<file path="config.mk">
export PLATFORM = ihp-sg13g2
export DESIGN_NAME = pin_entry_controller
export DESIGN_NICKNAME = d
export VERILOG_FILES = /design/src/rtl/car_pkg.sv /design/src/rtl/pin_entry_controller_cycle_timer.sv /design/src/rtl/pin_entry_controller.sv
export SDC_FILE = /design/constraint.sdc
export NUM_CORES = 1
export LEC_CHECK = 0
export BUFFER_PORTS_ARGS = -buffer_cell sg13g2_buf_2
export CELL_PAD_IN_SITES_DETAIL_PLACEMENT = 1
export CELL_PAD_IN_SITES_GLOBAL_PLACEMENT = 2
export CORE_MARGIN = 30
export CORE_UTILIZATION = 42
export CTS_CLUSTER_DIAMETER = 50
export DETAILED_ROUTE_END_ITERATION = 12
export PLACE_DENSITY = 0.95
export SLEW_MARGIN = 20
export SYNTH_ARGS = -nofsm -noshare
export SYNTH_HDL_FRONTEND = slang
export SYNTH_SLANG_ARGS = --single-unit
</file>
<file path="constraint.sdc">
create_clock -name clk -period 3.6 [get_ports clk]
set_input_delay 0.54 -clock clk [delete_from_list [all_inputs] [get_ports clk]]
set_output_delay 0.54 -clock clk [all_outputs]
set_load 0.005 [all_outputs]
</file>
<file path="src/rtl/car_pkg.sv">
// Shared encodings for the keypad PIN entry front end.
package car_pkg;

  typedef enum logic [2:0] {
    ST_IDLE,
    ST_ENTRY,
    ST_SUBMIT,
    ST_UNLOCKED,
    ST_LOCKOUT
  } state_t;

  localparam logic [3:0] KEY_CLEAR = 4'd10;
  localparam logic [3:0] KEY_ENTER = 4'd11;
  localparam int PIN_W = 16;
  localparam int TMR_W = 16;

  function automatic logic is_digit(input logic [3:0] code);
    return code <= 4'd9;
  endfunction

endpackage

</file>
<file path="src/rtl/pin_entry_controller_cycle_timer.sv">
// Loadable down-counter; done is high while the count sits at zero.
module cycle_timer
  import car_pkg::*;
(
  input  logic             clk,
  input  logic             rst_n,
  input  logic             load,
  input  logic             en,
  input  logic [TMR_W-1:0] load_val,
  output logic             done
);

  logic [TMR_W-1:0] cnt;

  always_ff @(posedge clk or negedge rst_n) begin
    if (!rst_n) begin
      cnt <= '0;
    end else if (load) begin
      cnt <= load_val;
    end else if (en && cnt != '0) begin
      cnt <= cnt - 1'b1;
    end
  end

  assign done = (cnt == '0);

endmodule

</file>
<file path="src/rtl/pin_entry_controller.sv">
// Keypad PIN entry: digit accumulation, submit to passcode check, attempt
// tracking with timed lockout, and PIN hold while unlocked.
//
// state       | meaning
// ST_IDLE     | buffer empty, waiting for first digit
// ST_ENTRY    | collecting digits, idle timeout running
// ST_SUBMIT   | one cycle presenting pin, key_ok sampled
// ST_UNLOCKED | PIN accepted and held until CLEAR
// ST_LOCKOUT  | too many failures, all keys ignored
module pin_entry_controller
  import car_pkg::*;
#(
  parameter int DIGITS         = 4,
  parameter int MAX_ATTEMPTS   = 3,
  parameter int LOCKOUT_CYCLES = 1000,
  parameter int TIMEOUT_CYCLES = 5000
) (
  input  logic             clk,
  input  logic             rst_n,
  input  logic             key_valid,
  input  logic [3:0]       key_code,
  input  logic             key_ok,
  output logic [PIN_W-1:0] pin,
  output logic             pin_valid,
  output logic             unlocked,
  output logic             locked_out,
  output logic             error,
  output logic [2:0]       digit_count,
  output logic [1:0]       attempts_left
);

  localparam logic [2:0]       DIGITS_L  = 3'(DIGITS);
  localparam logic [1:0]       MAX_L     = 2'(MAX_ATTEMPTS);
  localparam logic [TMR_W-1:0] LO_LOAD   = TMR_W'(LOCKOUT_CYCLES - 1);
  localparam logic [TMR_W-1:0] TO_LOAD   = TMR_W'(TIMEOUT_CYCLES - 1);

  state_t           state, state_nxt;
  logic [PIN_W-1:0] acc, acc_nxt, acc_step;
  logic [2:0]       count_nxt;
  logic [1:0]       attempts_nxt;
  logic             error_nxt;
  logic             to_load, to_done, lo_load, lo_done;

  // acc*10 + digit via shifts; wraps at 16 bits
  assign acc_step = (acc << 3) + (acc << 1) + {{(PIN_W-4){1'b0}}, key_code};

  cycle_timer u_timeout (
    .clk      (clk),
    .rst_n    (rst_n),
    .load     (to_load),
    .en       (state == ST_ENTRY),
    .load_val (TO_LOAD),
    .done     (to_done)
  );

  cycle_timer u_lockout (
    .clk      (clk),
    .rst_n    (rst_n),
    .load     (lo_load),
    .en       (state == ST_LOCKOUT),
    .load_val (LO_LOAD),
    .done     (lo_done)
  );

  always_ff @(posedge clk or negedge rst_n) begin
    if (!rst_n) begin
      state         <= ST_IDLE;
      acc           <= '0;
      digit_count   <= '0;
      attempts_left <= MAX_L;
      error         <= 1'b0;
    end else begin
      state         <= state_nxt;
      acc           <= acc_nxt;
      digit_count   <= count_nxt;
      attempts_left <= attempts_nxt;
      error         <= error_nxt;
    end
  end

  always_comb begin
    state_nxt    = state;
    acc_nxt      = acc;
    count_nxt    = digit_count;
    attempts_nxt = attempts_left;
    error_nxt    = 1'b0;
    to_load      = 1'b0;
    lo_load      = 1'b0;
    unique case (state)
      ST_IDLE: begin
        if (key_valid && is_digit(key_code)) begin
          acc_nxt   = {{(PIN_W-4){1'b0}}, key_code};
          count_nxt = 3'd1;
          to_load   = 1'b1;
          state_nxt = ST_ENTRY;
        end
      end
      ST_ENTRY: begin
        if (key_valid) begin
          to_load = 1'b1;
          if (is_digit(key_code)) begin
            if (digit_count < DIGITS_L) begin
              acc_nxt   = acc_step;
              count_nxt = digit_count + 3'd1;
            end
          end else if (key_code == KEY_CLEAR) begin
            acc_nxt   = '0;
            count_nxt = '0;
            state_nxt = ST_IDLE;
          end else if (key_code == KEY_ENTER) begin
            if (digit_count == DIGITS_L) begin
              state_nxt = ST_SUBMIT;
            end else begin
              error_nxt = 1'b1;
              acc_nxt   = '0;
              count_nxt = '0;
              state_nxt = ST_IDLE;
            end
          end
        end else if (to_done) begin
          acc_nxt   = '0;
          count_nxt = '0;
          state_nxt = ST_IDLE;
        end
      end
      ST_SUBMIT: begin
        if (key_ok) begin
          attempts_nxt = MAX_L;
          state_nxt    = ST_UNLOCKED;
        end else begin
          error_nxt    = 1'b1;
          acc_nxt      = '0;
          count_nxt    = '0;
          attempts_nxt = attempts_left - 2'd1;
          if (attempts_left == 2'd1) begin
            lo_load   = 1'b1;
            state_nxt = ST_LOCKOUT;
          end else begin
            state_nxt = ST_IDLE;
          end
        end
      end
      ST_UNLOCKED: begin
        if (key_valid && key_code == KEY_CLEAR) begin
          acc_nxt   = '0;
          count_nxt = '0;
          state_nxt = ST_IDLE;
        end
      end
      ST_LOCKOUT: begin
        if (lo_done) begin
          attempts_nxt = MAX_L;
          state_nxt    = ST_IDLE;
        end
      end
      default: state_nxt = ST_IDLE;
    endcase
  end

  assign pin        = (state == ST_SUBMIT || state == ST_UNLOCKED) ? acc : '0;
  assign pin_valid  = (state == ST_SUBMIT);
  assign unlocked   = (state == ST_UNLOCKED);
  assign locked_out = (state == ST_LOCKOUT);

endmodule

</file>
==> impl_metrics.json <==
{
  "hold_depth": 2,
  "ys_seq_elements": 57,
  "cts_tree": "done",
  "worstHoldEndpoint": "u_timeout.cnt[5]",
  "pin_count": 33,
  "grt_max_degree": 17,
  "htree_levels": 4,
  "wl_mm": 19.5,
  "fill_cells": 1373,
  "design.die.area_um2": 39800,
  "dp_hpwl_mm": 15.2,
  "violations": "max-fanout violations",
  "cts_hold_buf": 0,
  "crit_slowest_cell": "o21ai_1",
  "gp_congestion": 0.480,
  "drtIter0Drc": 253,
  "maxCapViolations": 0,
  "ant_nets": 0,
  "synth-main-ff-cell": "dfrbpq_1",
  "period_share_pct": 73.0,
  "crit_path_cell_trace": "nor4_1, nand2_1, nand3b_1, or4_1, o21ai_1, o21ai_1, nor4_2, buf_1, buf_1, nand2_1, o21ai_1",
  "top_usage_layer": "Metal2",
  "avgSynthCellArea_um2": 13.0,
  "cp_max_fo": 8,
  "netlist_area_um2": 8160,
  "grt_pass1_vias": 4702,
  "grt_overflow_total": 0,
  "layout-drive-gt1-share_pct": 7.29,
  "final_cells": 686,
  "die_h_um": 199,
  "path_depth": 11,
  "diodes": 0,
  "finalMaxSlewViolations": 0,
  "slowest_delay_ns": 0.35,
  "cts_setup_buffers": 0,
  "path_buf_inv": 2,
  "syn_nets": 637,
  "rr_startpoint": "u_timeout.cnt[3]",
  "vias_per_cell": 6.80,
  "start_kind": "register",
  "setup_viol": 0,
  "p_leak_nw": 583,
  "synth_cells": 629,
  "coreArea_um2": 18900,
  "grt_usage_pct": 6.69,
  "synth.distinct_cells": 30,
  "finalClockSkew_ns": 0.00655,
  "min_period_ns": 2.63,
  "cts_resized": 0,
  "critPathCaptureType": "register",
  "area_delta_synth_final_pct": 12.7,
  "relSlewSlack_pct": 84.3,
  "clock-root-buffer": "buf_8",
  "ys_warn_count": 1,
  "crit_required_ns": 3.74,
  "worst-slew-pin-transition_ns": 0.394,
  "rows": 36,
  "vdd_ir_drop_max_mv": 5.02,
  "reg2reg_to": "acc[14]",
  "initial_core_util_pct": 43.2,
  "hold_path.class": "register to register",
  "fin_tns_setup_ns": 0,
  "cts_made_buffers": 17,
  "grtUsagemetal4_pct": 0.123,
  "numClockSinks": 57,
  "grt_pass1_wl_mm": 31.2,
  "num_vias": 4666,
  "drv_fanout": 1,
  "grt_antenna_before_repair": 0,
  "power.density_nw_per_um2": 316,
  "avgRoutedWirePerCell_um": 28.4,
  "cp_common_cell": "o21ai_1",
  "port-buffer-count": 32,
  "path_delay_family": "simple AND/OR/NAND/NOR gates",
  "metal3_usage_pct": 9.54,
  "insertion_delay_ns": 0.29,
  "critPathArrivalTime_ns": 2.76,
  "cts_buffer_depth": 2,
  "r2r_cells": 11,
  "hold_viol_final": 0,
  "hp-start": "u_timeout.cnt[5]",
  "seq_area_frac_synth_pct": 34.2,
  "r2r_setup_slack_ns": 0.97,
  "nets": 689,
  "status": "finished with violations",
  "drcViolationCount": 0,
  "tap_cells": 0,
  "die_w_um": 199,
  "rsz0062_at_grt": "false",
  "dp_cells": 662,
  "drt_pass1_iterations": 4,
  "max_freq_mhz": 381,
  "clk_pin_slew_ns": 0.03,
  "path_class": "register to register",
  "metal2_usage_pct": 18.0
}
[layout make-up]
cell class	count	area [um2]	share of cell area, %
multi-input combinational	498	4830	52.5
inverter	27	147	1.60
sequential	57	2790	30.4
timing repair buffer	80	639	6.94
clock buffer	17	749	8.15
clock inverter	7	38.1	0.414
[placed cells by master, fill, tap and decap left out, types with 16 or more instances in the layout]
cell type,instances
o21ai_1,68
buf_1,48
dfrbpq_1,57
nand2b_1,22
inv_1,34
nor2b_1,17
buf_2,32
and2_1,37
nor2_1,51
a21oi_1,42
nand2_1,68
nand3_1,30
nor3_1,22
or2_1,17
xnor2_1,32
buf_16,16
[per-layer routing]
metal	up-vias	wire, um
Metal5	-	0
Metal4	0	577
Metal3	108	7850
Metal2	2244	11000
Metal1	2314	-
[stage by stage]
| stage | setup WS (ns) | total power [W] | cell area, um2 | hold WS [ns] | util, % |
|---|---|---|---|---|---|
| detailed placement | 0.816 | 0.00198 | 8410 | 0.306 | 44.6 |
| global placement | 0.919 | 0.00195 | 8410 | 0.267 | 44.6 |
| finish | 0.974 | 0.00291 | 9200 | 0.315 | 48.7 |
| floorplan | 1.35 | 0.00173 | 8160 | 0.257 | - |
| CTS | 0.925 | 0.00291 | 9200 | 0.315 | 48.7 |
| global route | 0.635 | 0.00306 | 9200 | 0.332 | 48.7 |
[logic make-up (layout without fill, tap and decap cells)]
logic type	count (synthesis)	in the layout	share of synthesized area (%)
AO/OA/AOI/OAI	150	150	18.5
XOR/XNOR	44	44	7.83
buffers and inverters	74	131	6.54
flip-flops	57	57	34.2
multiplexers	2	2	0.445
AND/OR/NAND/NOR	302	302	32.5
[worst min-delay path: cells and delay by family (launching register included)]
kind / cells / cell delay, ns
AO/OA/AOI/OAI: 1 / 0.07
flip-flops: 1 / 0.18
AND/OR/NAND/NOR: 1 / 0.04
[flip-flops by register name (all words and copies together) (netlist names)]
signal         count
u_lockout.cnt     16
error              1
acc               16
attempts_left      2
u_timeout.cnt     16
state              3
digit_count        3
[synthesized netlist by cell type, drive strengths merged, types with 3 or more instances]
library cell / count / area (um2)
nand2: 68 / 494
o21ai: 68 / 617
dfrbpq: 57 / 2790
nor2: 51 / 370
buf: 47 / 386
a21oi: 42 / 381
and2: 37 / 336
xnor2: 32 / 464
nand3: 30 / 272
inv: 27 / 147
nand2b: 22 / 200
nor3: 22 / 200
nor2b: 17 / 154
or2: 17 / 154
a221oi: 15 / 218
a22oi: 13 / 141
a21o: 12 / 152
nand4: 12 / 131
xor2: 12 / 174
nor4: 6 / 76.2
or3: 6 / 76.2
and3: 5 / 63.5
nand3b: 4 / 50.8
or4: 3 / 43.5
[worst max path at each step]
stage | startpoint | to | slack [ns]
after floorplan | key_code[1] | acc[12] | 1.35
after detailed placement | key_code[3] | acc[12] | 0.82
final | u_timeout.cnt[3] | acc[14] | 0.97
after global routing | u_timeout.cnt[3] | acc[14] | 0.64
after global placement | key_code[3] | acc[12] | 0.92
after CTS | u_timeout.cnt[3] | acc[14] | 0.93
[power breakdown]
group	internal (W)	total (W)	switching, W
clock	0.000669	0.000917	0.000248
combinational	0.000350	0.000974	0.000623
sequential	0.000942	0.00102	0.0000774
(Power assumes the default switching activity.)
